[src/rtl/fifo_sync_param.sv]
// Parametrised single-clock FIFO with fill level, almost flags and overflow/underflow pulses.
// Define FIFO_FWFT_EN for first-word fall-through; otherwise data_out is a registered 1-cycle read.
module fifo_sync_param #(
    parameter int unsigned DATA_W   = 16,
    parameter int unsigned DEPTH    = 8,
    parameter int unsigned AF_LEVEL = 6,
    parameter int unsigned AE_LEVEL = 2
) (
    input  logic                     clk,
    input  logic                     rst,
    input  logic                     w_en,
    input  logic [DATA_W-1:0]        data_in,
    input  logic                     r_en,
    output logic [DATA_W-1:0]        data_out,
    output logic                     empty,
    output logic                     full,
    output logic                     almost_empty,
    output logic                     almost_full,
    output logic [$clog2(DEPTH):0]   count,
    output logic                     overflow,
    output logic                     underflow
);

    localparam int unsigned ADDR_W = $clog2(DEPTH);
    localparam int unsigned CNT_W  = ADDR_W + 1;
    localparam logic [CNT_W-1:0] DEPTH_C = CNT_W'(DEPTH);
    localparam logic [CNT_W-1:0] AF_C    = CNT_W'(AF_LEVEL);
    localparam logic [CNT_W-1:0] AE_C    = CNT_W'(AE_LEVEL);
    localparam logic [CNT_W-1:0] ONE_C   = CNT_W'(1);

    logic [DATA_W-1:0] r_mem [DEPTH];
    logic [ADDR_W:0]   r_wr_ptr;
    logic [ADDR_W:0]   r_rd_ptr;
    logic [ADDR_W:0]   r_count;
    logic              r_empty;
    logic              r_full;
    logic              r_almost_empty;
    logic              r_almost_full;
    logic              r_overflow;
    logic              r_underflow;

    logic              w_rd_ok;
    logic              w_wr_ok;
    logic [ADDR_W:0]   w_count_nxt;

    // A full FIFO still accepts a write when a read frees a slot in the same cycle.
    assign w_rd_ok = r_en & ~r_empty;
    assign w_wr_ok = w_en & (~r_full | w_rd_ok);

    always_comb begin
        w_count_nxt = r_count;
        case ({w_wr_ok, w_rd_ok})
            2'b10:   w_count_nxt = r_count + ONE_C;
            2'b01:   w_count_nxt = r_count - ONE_C;
            default: w_count_nxt = r_count;
        endcase
    end

    always_ff @(posedge clk) begin
        if (rst) begin
            r_wr_ptr       <= '0;
            r_rd_ptr       <= '0;
            r_count        <= '0;
            r_empty        <= 1'b1;
            r_full         <= 1'b0;
            r_almost_empty <= 1'b1;
            r_almost_full  <= 1'b0;
            r_overflow     <= 1'b0;
            r_underflow    <= 1'b0;
        end else begin
            if (w_wr_ok) r_wr_ptr <= r_wr_ptr + ONE_C;
            if (w_rd_ok) r_rd_ptr <= r_rd_ptr + ONE_C;
            r_count        <= w_count_nxt;
            r_empty        <= (w_count_nxt == '0);
            r_full         <= (w_count_nxt == DEPTH_C);
            r_almost_empty <= (w_count_nxt <= AE_C);
            r_almost_full  <= (w_count_nxt >= AF_C);
            r_overflow     <= w_en & ~w_wr_ok;
            r_underflow    <= r_en & ~w_rd_ok;
        end
    end

    // Storage is deliberately not reset; reset only has to block the write.
    always_ff @(posedge clk) begin
        if (!rst && w_wr_ok) begin
            r_mem[r_wr_ptr[ADDR_W-1:0]] <= data_in;
        end
    end

`ifdef FIFO_FWFT_EN
    assign data_out = r_empty ? '0 : r_mem[r_rd_ptr[ADDR_W-1:0]];
`else
    logic [DATA_W-1:0] r_data_out;

    always_ff @(posedge clk) begin
        if (rst) begin
            r_data_out <= '0;
        end else if (w_rd_ok) begin
            r_data_out <= r_mem[r_rd_ptr[ADDR_W-1:0]];
        end
    end

    assign data_out = r_data_out;
`endif

    assign empty        = r_empty;
    assign full         = r_full;
    assign almost_empty = r_almost_empty;
    assign almost_full  = r_almost_full;
    assign count        = r_count;
    assign overflow     = r_overflow;
    assign underflow    = r_underflow;

endmodule

[config.mk]
export PLATFORM = asap7
export DESIGN_NAME = fifo_sync_param
export DESIGN_NICKNAME = d
export VERILOG_FILES = /design/src/rtl/fifo_sync_param.sv
export SDC_FILE = /design/constraint.sdc
export NUM_CORES = 1
export LEC_CHECK = 0
export BUFFER_PORTS_ARGS = -buffer_cell BUFx3_ASAP7_75t_R
export CORE_ASPECT_RATIO = 1.5
export CORE_MARGIN = 2.5
export CORE_UTILIZATION = 35
export CORNER = TC
export CTS_BUF_LIST = BUFx16f_ASAP7_75t_R
export CTS_CLUSTER_DIAMETER = 50
export DETAILED_ROUTE_END_ITERATION = 12
export GPL_ROUTABILITY_DRIVEN = 0
export HOLD_SLACK_MARGIN = 6.0
export PLACE_DENSITY = 0.53
export SLEW_MARGIN = 20
export SYNTH_ARGS = -nofsm -noshare
export SYNTH_HDL_FRONTEND = slang
export SYNTH_SLANG_ARGS = --single-unit
[constraint.sdc]
# times in ps, capacitances in fF
create_clock -name clk -period 580 [get_ports clk]
set_input_delay 0 -clock clk [delete_from_list [all_inputs] [get_ports clk]]
set_output_delay 0 -clock clk [all_outputs]
set_load 2 [all_outputs]
# == Yosys cells after proc, flatten, opt, wreduce, memory -nomap -nowiden ==
# Memories as Yosys holds them, arrays and structs flattened. A register that Yosys moved wholly into a read port is not among the register bits.
# Cells that the tools add are included.
# word_totals
ff_bits,18
latch_bits,0
ramBits,128
rom_bits,0
out_inout_bits,26
memories,1
# op_classes
addsub,4
n_mul,0
div,0
n_lt_le_gt_ge,2
eq_ne,3
shifts,0
mux,3
bitwise_logic,9
reduce_logical,3
# memory_table
name,words,word_bits,read_ports,rd_ports_with_merged_regs,write_ports,line_no,source
r_mem,8,16,1,1,1,31,logic [DATA_W-1:0] r_mem [DEPTH];
# op_table
operator,n
$add 4x1->4 const B,3
$pmux 4 s2,1
$and 1x1->1,4
$eq 4x4->1 const B,1
$ge 4x3->1 const B,1
$le 4x2->1 const B,1
$logic_not 4->1,1
$not 1->1,4
$sub 4x1->4 const B,1
$eq 2x1->1 const B,1
$eq 2x2->1 const B,1
$mux 1,2
$logic_and 1x1->1,1
$logic_not 1->1,1
$or 1x1->1,1

# == Logic depth before layout (Yosys ltp) ==
# Gate-level depths: netlist (run 1).
# logic_depth
word_depth,7
ltp_mapped,9
depth_no_buf,8

# == Worst setup path after synthesis (run 1) ==
# OpenSTA, ideal clock, no wires.
# synth_path
path_type,register -> register
from,"register r_empty, in the netlist empty"
to,"register r_almost_full, in the netlist almost_full"
arrival_ps,298.1
path_slack_ps,261.2
path_stages_with_launch,9
synth_period_minus_slack_ps,318.8
cell_sequence,DFFHQNx1 AND2x2 AND2x2 FAx1 INVx1 OA211x2 OR4x1 OR2x2 OAI21x1
# synth_via
elab_chain_len,7
# synth_rtl
element,line_no,source
"start, declared",35,logic r_empty;
"start signal, assigned",74,r_empty <= (w_count_nxt == '0);
$not 1->1 (*),47,assign w_rd_ok = r_en & ~r_empty;
$and 1x1->1 (*),47,
$or 1x1->1,48,assign w_wr_ok = w_en & (~r_full | w_rd_ok);
$and 1x1->1,48,
$eq 2x1->1 or $eq 2x2->1 (tied branches),52,"case ({w_wr_ok, w_rd_ok})"
$pmux 4 s2 (*),52,
$ge 4x3->1 (*),77,r_almost_full <= (w_count_nxt >= AF_C);
"end signal, assigned",77,
"end, declared",38,logic r_almost_full;
# Every way passes the cells marked *; elsewhere a longest branch is shown, timed or not.
# A chain may end at the register's enable or synchronous reset.

==> results.json, run 1 <==
{
  "synth_warnings": 1,
  "boundaryPins": 46,
  "finalCritPeriodShare_pct": 60.52,
  "cts_htree_levels": 4,
  "grt.total_usage_pct": 5.373,
  "setup_tns_ps": 0,
  "worst_setup_path_start_kind": "flip-flop",
  "drt-m2-wl_um": 919,
  "period_minus_slack_ps": 351.0,
  "timing_max_transition_violations_final": 0,
  "clock_skew_ps": 13.00,
  "grt_max_degree": 79,
  "number_of_vias_per_cell_after_detailed_routing": 6.470,
  "regToRegEndpoint": "data_out[11]",
  "drtAntennaViolNets": 0,
  "cts_setup_buffers": 0,
  "rsz0062_at_grt": "false",
  "kind_of_end_point_of_the_critical_path": "flip-flop",
  "routedWlPerCell_um": 2.074,
  "synth_comb_area_leader": "simple AND/OR/NAND/NOR gates",
  "setup_violations": 0,
  "outcome": "finished clean",
  "dr.first_iter.drc_count": 124,
  "placeableCoreArea_um2": 291.9,
  "max-vdd-ir-drop_uv": 2797,
  "hold_path.startpoint": "data_in[2]",
  "mappedNetlistNets": 835,
  "worst-setup-path-type": "reg2reg",
  "synth-seq-cells": 160,
  "netlist_instances": 814,
  "simple_gate_fraction_of_synth_area_pct": 23.44,
  "worstReg2RegStart": "r_rd_ptr[0]",
  "holdPathStages": 4,
  "max-slew-margin-rel_pct": 30.81,
  "drc_errors": 0,
  "hold_ws_ps": 4.362,
  "synth-adder-area-share_pct": 0.1956,
  "yosysSeqAreaShare_pct": 44.71,
  "synth_cell_type_count": 27,
  "clock_tree.root_cell": "BUFx16f",
  "routed_wl_um": 2198,
  "number_of_search_and_repair_iterations_in_the_first_detailed_routing_pass": 3,
  "clkTransAtPathRegs_ps": 12,
  "placementRows": 77,
  "worstPathRequired_ps": 635,
  "deepest_clock_path_buffer_count": 2,
  "io_buffers": 45,
  "timing.hold.worst.class": "in2reg",
  "timing_hold_violations_final": 0,
  "powerDensity_nw_per_um2": 8813,
  "synth-xor-area-share_pct": 0.6147,
  "netlist_area_um2": 104.4,
  "critPathLaunch": "r_rd_ptr[0]",
  "cp_max_fo": 78,
  "synth.avg_cell_area_um2": 0.1282,
  "whs_endpoint": "r_mem[3][2]",
  "clock_sinks": 160,
  "dr_total_vias": 6858,
  "timing.critical_path.arrival_ps": 406,
  "dpl.hpwl_um": 1335,
  "m3RoutedLength_um": 1094,
  "grt_pass1_wl_um": 3336,
  "number_of_global_route_vias_before_repair": 6340,
  "static-leakage-power_nw": 111.1,
  "cts_tree": "done",
  "m4RoutedLength_um": 138,
  "antenna_cells_inserted": 0,
  "finalNetCount": 915,
  "synth_compound_area_share_pct": 22.10,
  "fmaxAchievable_ghz": 2.849,
  "globalRoute.totalOverflow": 0,
  "syn2layout_area_growth_pct": 14.43,
  "design.die.area_um2": 499.4,
  "fp.dieH_um": 26.15,
  "timing.reg2reg.setup_slack_ps": 229,
  "die_w_um": 19.10,
  "actual_slew_at_the_worst_max_slew_pin_ps": 221.4,
  "cts_buffers": 17,
  "worst_skew_pair.late_latency_ps": 67,
  "max_cap_viol_count": 0,
  "starting_utilization_of_the_core_area_pct": 35.75,
  "ff2ff_path_depth": 4,
  "drive_above_1_share_pct": 34.66
}
[flip-flops by register name, summed over array words and instances (netlist names)]
register      count
data_out         16
count             4
overflow          1
r_rd_ptr          3
almost_empty      1
almost_full       1
r_mem           128
underflow         1
full              1
r_wr_ptr          3
empty             1
[timing repair]
item | CTS | global route
gates resized for setup | 0 | 0
hold buffers | 65 | 1
endpoints found under the hold margin | 139 | 1
[how the worst max path moves through the flow]
stage	slack [ps]	to
2_1_floorplan	261	almost_full
3_3_place_gp	240	data_out[10]
3_5_place_dp	238	data_out[10]
4_1_cts	230	data_out[6]
5_1_grt	222	data_out[6]
6_report	229	data_out[11]
[logic make-up after synthesis]
| logic type | after synthesis |
|---|---|
| and+or+nand+nor | 274 |
| AOI/OAI and AO/OA | 221 |
| DFF | 160 |
| buffers and inverters | 154 |
| xor gates and xnor gates | 4 |
| adders and majority gates | 1 |
[cells in the mapped netlist]
master	number	area, µm²
NAND2x1	150	13.12
OR5x1	2	0.2333
BUFx2	29	2.114
OAI21x1	3	0.3499
BUFx6f	11	1.604
AND2x2	8	0.6998
INVx1	99	4.330
AO32x1	16	1.866
AND4x2	2	0.2333
NOR3x1	2	0.3208
OA21x2	82	8.369
AO21x1	52	4.549
INVx2	1	0.05832
OA211x2	67	7.815
OR3x1	34	2.974
FAx1	1	0.2041
DFFHQNx1	160	46.66
AND5x1	3	0.3499
AND3x1	6	0.5249
AOI21x1	1	0.1166
AND4x1	2	0.2041
BUFx3	14	1.225
OR2x2	3	0.2624
OR3x2	4	0.4082
OR4x1	4	0.4082
NOR2x1	54	4.724
XNOR2x2	4	0.6415
[critical path, stage by stage (launching register included)]
cell	delay, ps
DFFHQNx3	128
BUFx10	70
OA211x2	55
OR3x1	29
AO32x1	30
[through the flow]
step | instance area, µm² | setup slack, ps | total power [mW] | utilization [%] | std cells
2_1_floorplan | 104.4 | 261.2 | 0.6750 | - | 814
3_3_place_gp | 108.3 | 239.9 | 0.7043 | 37.12 | 963
3_5_place_dp | 108.3 | 238.2 | 0.7047 | 37.12 | 963
4_1_cts | 119.4 | 230.1 | 1.059 | 40.89 | 1059
5_1_grt | 119.4 | 222.0 | 1.085 | 40.91 | 1060
6_report | 119.4 | 229.0 | 1.052 | 40.91 | 1060
[cell type report]
type                       instances  area [µm²]
tap                              154       4.491
timing repair buffer             115       9.215
multi-input combinational        500       48.38
clock buffer                      17       5.453
inverter                         100       4.389
clock inverter                    14      0.8165
sequential                       160       46.69
fill                            1492       172.5
[cell usage in the layout, fill, tap and decap left out, drive strengths merged]
master / count
AO32: 16
NOR3: 2
NOR2: 54
OA21: 82
OR5: 2
AOI21: 1
XNOR2: 4
OA211: 67
OR3: 38
AND2: 8
OAI21: 3
OR4: 4
BUF: 132
AND3: 6
AND5: 3
AND4: 4
AO21: 52
DFFHQN: 160
NAND2: 150
FA: 1
INV: 114
OR2: 3
[per-layer routing]
| metal | up-vias | part of all wire [%] | GRT usage (%) |
|---|---|---|---|
| M1 | 2853 | - | - |
| M2 | 3789 | 42 | 11.45 |
| M3 | 183 | 50 | 10.88 |
| M4 | 33 | 6.3 | 2.206 |
| M5 | 0 | 2.1 | 1.567 |
| M6 | 0 | 0 | 0 |
| M7 | - | 0 | 0 |
[power breakdown]
group	switching, mW	total [mW]	internal, mW
clock	0.138	0.344	0.206
combinational	0.0906	0.228	0.137
sequential	0.0482	0.481	0.433
total	0.277	1.05	0.776
Power figures use the tool's default switching activity.
==> run 2: changes to the inputs <==
--- a/config.mk
+++ b/config.mk
@@ -15,7 +15,7 @@
 export DETAILED_ROUTE_END_ITERATION = 12
 export GPL_ROUTABILITY_DRIVEN = 0
 export HOLD_SLACK_MARGIN = 6.0
-export PLACE_DENSITY = 0.53
+export PLACE_DENSITY = 0.55
 export SLEW_MARGIN = 20
 export SYNTH_ARGS = -nofsm -noshare
 export SYNTH_HDL_FRONTEND = slang
==> constraint.sdc (replaced) <==
# times in ps, capacitances in fF
create_clock -name clk -period 290 [get_ports clk]
set_input_delay 0 -clock clk [delete_from_list [all_inputs] [get_ports clk]]
set_output_delay 0 -clock clk [all_outputs]
set_load 2 [all_outputs]
==> run 2 against run 1 <==
- final area rose by 3.1%
- sequential cell count did not move
- core utilization rose by 1.2 points
- first-iteration DRC count fell by 27%
- via count rose by 1.0%
- clock-buffer cell count rose by 3
- register-to-register slack got worse by 230 ps
- sequential share of layout area fell by 1.2 points
- setup slack got worse by 230 ps
- total power rose by 110%
- critical endpoint is now almost_full
- largest cell class unchanged
==> results.json, run 2 (synthesis results as in run 1) <==
{
  "drt-m2-wl_um": 925,
  "boundaryPins": 46,
  "deepest_clock_path_buffer_count": 2,
  "placementRows": 77,
  "timing_max_transition_violations_final": 0,
  "timing.critical_path.arrival_ps": 332,
  "final_critical_path_setup_slack_ps": 1.995,
  "fp.dieH_um": 26.15,
  "clock_tree.root_cell": "BUFx16f",
  "max-slew-margin-rel_pct": 49.36,
  "rsz0062_at_grt": "true",
  "timing_hold_violations_final": 0,
  "number_of_global_route_vias_before_repair": 6413,
  "number_of_vias_per_cell_after_detailed_routing": 6.423,
  "finalCritPeriodShare_pct": 99.31,
  "fin_area_um2": 123.1,
  "grt_pass1_wl_um": 3390,
  "dpl.hpwl_um": 1375,
  "dr_total_vias": 6930,
  "drc_errors": 0,
  "max-vdd-ir-drop_uv": 6242,
  "actual_slew_at_the_worst_max_slew_pin_ps": 162.0,
  "kind_of_end_point_of_the_critical_path": "flip-flop",
  "timing.hold.worst.class": "in2reg",
  "clock_skew_ps": 8.768,
  "routedWlPerCell_um": 2.052,
  "number_of_search_and_repair_iterations_in_the_first_detailed_routing_pass": 4,
  "design.die.area_um2": 499.4,
  "starting_utilization_of_the_core_area_pct": 35.75,
  "worst_skew_pair.late_latency_ps": 64,
  "m3RoutedLength_um": 1097,
  "die_w_um": 19.10,
  "setup_violations": 0,
  "cp_max_fo": 3,
  "report.power.total_mw": 2.192,
  "worstPathRequired_ps": 334,
  "worst-setup-path-type": "reg2reg",
  "finalNetCount": 933,
  "final-seq-area_um2": 46.69,
  "cts_setup_buffers": 0,
  "nFillCells": 1507,
  "m4RoutedLength_um": 146,
  "powerDensity_nw_per_um2": 17810,
  "outcome": "finished clean",
  "largest_register_ffs": 128,
  "cts_tree": "done",
  "max_cap_viol_count": 0,
  "mostFrequentLayoutCell": "DFFHQNx1",
  "syn2layout_area_growth_pct": 17.92,
  "place_area_um2": 111.3,
  "multi_input_area_um2": 48.49,
  "routed_wl_um": 2214,
  "drtAntennaViolNets": 0,
  "cts_buffers": 17,
  "detailedPlace.worstSlack_ps": 2.274,
  "clkTransAtPathRegs_ps": 12,
  "cts_htree_levels": 4,
  "placeableCoreArea_um2": 291.9,
  "drive_above_1_share_pct": 36.22,
  "fmaxAchievable_ghz": 3.472,
  "hold_ws_ps": 10.57,
  "clock_sinks": 160,
  "static-leakage-power_nw": 119.5,
  "period_minus_slack_ps": 288.0,
  "grt_max_degree": 95,
  "io_buffers": 45,
  "highest_count_cells_in_the_layout_ignoring_fill_and_taps": "DFFHQNx1 (159), NAND2x1 (150), INVx1 (101)",
  "grt.total_usage_pct": 5.456,
  "worst_setup_path_start_kind": "flip-flop",
  "dr.first_iter.drc_count": 90,
  "globalRoute.totalOverflow": 0,
  "antenna_cells_inserted": 0
}
[run 2: changes by cell type in the layout (fill, tap and decap cells not counted), moves of 2 or more]
cell     previous run  this run
AND2x4              0         2
BUFx6f              0         9
BUFx3              48        57
INVx3               4         2
INVx1             103       101
AND2x2              8         6
BUFx4f              0         4
BUFx16f            17        20
BUFx2              66        61
[run 2: through the flow]
stage / util, % / setup TNS [ps] / std cells
final: 42.16 / 0 / 1079
after global placement: 38.13 / 0 / 986
after CTS: 42.10 / 0 / 1079
after floorplan: - / -40.99 / 814
after detailed placement: 38.13 / 0 / 986
after global routing: 42.16 / -17.02 / 1079
[run 2: worst paths after layout]
kind	slack, ps	from	endpoint	cells after the start
worst max-delay path	2	empty	almost_full	8
worst min-delay path	11	data_in[3]	r_mem[0][3]	4
worst max register to register	2	empty	almost_full	8
worst min register to register	64	data_out[7]	data_out[7]	2
[run 2: worst max-delay path, stage by stage (launching register included)]
cell and delay, ps:
DFFHQNx1 54, AND2x4 24, AND2x4 19, FAx1 28, INVx1 17, OA211x2 40, OR4x1 42, OR2x2 32
OAI21x1 13
[run 2: per-layer routing]
metal | up-vias | share of wire (%) | track usage (%)
M1 | 2890 | - | -
M2 | 3822 | 42 | 11.51
M3 | 191 | 50 | 11.21
M4 | 27 | 6.6 | 2.292
M5 | 0 | 2.0 | 1.455
M6 | 0 | 0 | 0
M7 | - | 0 | 0
[run 2: cell type report]
cell class / count / area share [%]
well taps: 154 / 3.649
inverters: 100 / 3.566
flip-flops and latches: 160 / 37.93
clock inverters: 12 / 0.6042
clock buffers: 20 / 5.213
repair buffers: 133 / 9.632
multi-input cells: 500 / 39.40
[run 2: timing repair]
action	CTS	global route
hold buffers	61	0
endpoints found under the hold margin	141	0
gates resized for setup	0	5
setup endpoints to repair	0	17
[run 2: where the power goes]
part	switching (mW)	internal [mW]	leakage [nW]	total (mW)
Combinational	0.198	0.283	73.2	0.481
Clock	0.282	0.481	10.9	0.763
Sequential	0.0826	0.866	35.4	0.949
==> run 3: changes to the inputs <==
--- a/config.mk
+++ b/config.mk
@@ -15,7 +15,7 @@
 export DETAILED_ROUTE_END_ITERATION = 12
 export GPL_ROUTABILITY_DRIVEN = 0
 export HOLD_SLACK_MARGIN = 6.0
-export PLACE_DENSITY = 0.55
+export PLACE_DENSITY = 0.53
 export SLEW_MARGIN = 20
 export SYNTH_ARGS = -nofsm -noshare
 export SYNTH_HDL_FRONTEND = slang
==> constraint.sdc (replaced) <==
# times in ps, capacitances in fF
create_clock -name clk -period 340 [get_ports clk]
set_input_delay 0 -clock clk [delete_from_list [all_inputs] [get_ports clk]]
set_output_delay 0 -clock clk [all_outputs]
set_load 2 [all_outputs]
==> run 3 against run 2 <==
- clock-buffer cell count shrank 3
- cell count decreased by 1.5%
- sequential power fell by 14%
- critical path depth unchanged
- combinational power down 17%
- highest routed layer unchanged
==> results.json, run 3 (synthesis results as in run 1) <==
{
  "design.die.area_um2": 499.4,
  "drtAntennaViolNets": 0,
  "sequentialPowerShare_pct": 45.3,
  "p_int_mw": 1.323,
  "placeableCoreArea_um2": 291.9,
  "drive_above_1_share_pct": 34.87,
  "gr-usage-m2_pct": 11.94,
  "finalCritPeriodShare_pct": 92.66,
  "starting_utilization_of_the_core_area_pct": 35.75,
  "max-vdd-ir-drop_uv": 5043,
  "fin_area_um2": 120.5,
  "number_of_vias_per_cell_after_detailed_routing": 6.458,
  "cp_max_fo": 6,
  "timing_max_transition_violations_final": 0,
  "report.power.total_mw": 1.795,
  "number_of_search_and_repair_iterations_in_the_first_detailed_routing_pass": 4,
  "syn2layout_area_growth_pct": 15.44,
  "max-slew-margin-rel_pct": 48.98,
  "fp.dieH_um": 26.15,
  "mostFrequentLayoutCell": "DFFHQNx1",
  "clock_skew_ps": 7.063,
  "die_w_um": 19.10,
  "timing_hold_violations_final": 0,
  "grt_use_m3_pct": 10.83,
  "detailedPlace.worstSlack_ps": 26.93,
  "dpl.hpwl_um": 1397,
  "grt_most_used_layer": "M2",
  "grt.total_usage_pct": 5.406,
  "switching_share_pct": 26.27,
  "placed_cells": 979,
  "dr.first_iter.drc_count": 167,
  "globalRoute.totalOverflow": 0,
  "gr-usage-m4_pct": 2.112,
  "fmaxAchievable_ghz": 3.174,
  "period_minus_slack_ps": 315.1,
  "cts_tree": "done",
  "setup_violations": 0,
  "grt_max_degree": 50,
  "worst-setup-path-type": "reg2reg",
  "rsz0062_at_grt": "false",
  "io_buffers": 45,
  "final_critical_path_setup_slack_ps": 24.94,
  "cts_buffers": 17,
  "routedWlPerCell_um": 2.063,
  "routed_wl_um": 2193,
  "layout.cells.non_filler": 1063,
  "actual_slew_at_the_worst_max_slew_pin_ps": 163.3,
  "kind_of_end_point_of_the_critical_path": "flip-flop",
  "static-leakage-power_nw": 115.0,
  "hold_ws_ps": 7.329,
  "antenna_cells_inserted": 0,
  "power_frac_comb_pct": 22.1,
  "timing.hold.worst.class": "in2reg",
  "outcome": "finished clean",
  "clock_tree.root_cell": "BUFx16f",
  "largest_register_ffs": 128,
  "powerDensity_nw_per_um2": 14900,
  "cts_htree_levels": 4,
  "deepest_clock_path_buffer_count": 2,
  "highest_count_cells_in_the_layout_ignoring_fill_and_taps": "DFFHQNx1 (159), NAND2x1 (150), INVx1 (103)",
  "clock_sinks": 160,
  "number_of_global_route_vias_before_repair": 6423,
  "dr_total_vias": 6865,
  "boundaryPins": 46,
  "switching_power_uw": 471.4,
  "clkTransAtPathRegs_ps": 13,
  "max_cap_viol_count": 0,
  "clkPwrFrac_pct": 32.6,
  "final_cell_utilization_of_the_core_pct": 41.27,
  "setup_tns_ps": 0,
  "worst_setup_path_start_kind": "flip-flop",
  "nFillCells": 1523,
  "placementRows": 77,
  "timing.critical_path.arrival_ps": 360,
  "finalNetCount": 917,
  "worstPathRequired_ps": 385,
  "drc_errors": 0,
  "place_area_um2": 110.4,
  "grt_pass1_wl_um": 3419,
  "worst_skew_pair.late_latency_ps": 61
}
run 3: layer usage:
metal / vias to the layer above / wire length (µm)
M1: 2858 / -
M5: 0 / 39
M2: 3778 / 944
M7: - / 0
M4: 33 / 143
M6: 0 / 0
M3: 196 / 1066
run 3: what timing repair did:
action | in CTS | in global routing
gates resized for setup | 0 | 0
hold buffers | 52 | 0
hold endpoints to repair | 141 | 0
setup buffers | 0 | 0
run 3: power by group through the flow:
stage               clock network, mW  registers, mW  logic (mW)
detailed placement                  0          0.828       0.381
CTS                             0.592          0.814       0.400
floorplan                           0          0.820       0.331
global placement                    0          0.828       0.380
global route                    0.610          0.820       0.422
finish                          0.585          0.813       0.397
run 3: final timing paths:
| path | slack, ps | startpoint | cells past startpoint | end |
|---|---|---|---|---|
| max | 25 | empty | 8 | almost_full |
| min | 7 | data_in[12] | 4 | r_mem[0][12] |
| max reg2reg | 25 | empty | 8 | almost_full |
| min reg2reg | 64 | data_out[7] | 2 | data_out[7] |
run 3: critical path: stages (launching register included):
cell      delay (ps)
DFFHQNx1          51
AND2x2            32
AND2x2            33
FAx1              36
INVx1             18
OA211x2           40
OR4x1             43
OR2x2             32
OAI21x1           14
run 3: area by class of cell:
cell class,count,area [µm²],share of cell area (%)
clock buffers,17,5.453,4.526
clock inverters,15,0.8456,0.7019
inverters,100,4.389,3.643
multi-input cells,500,48.38,40.15
flip-flops and latches,160,46.69,38.75
well taps,154,4.491,3.727
repair buffers,117,10.24,8.496
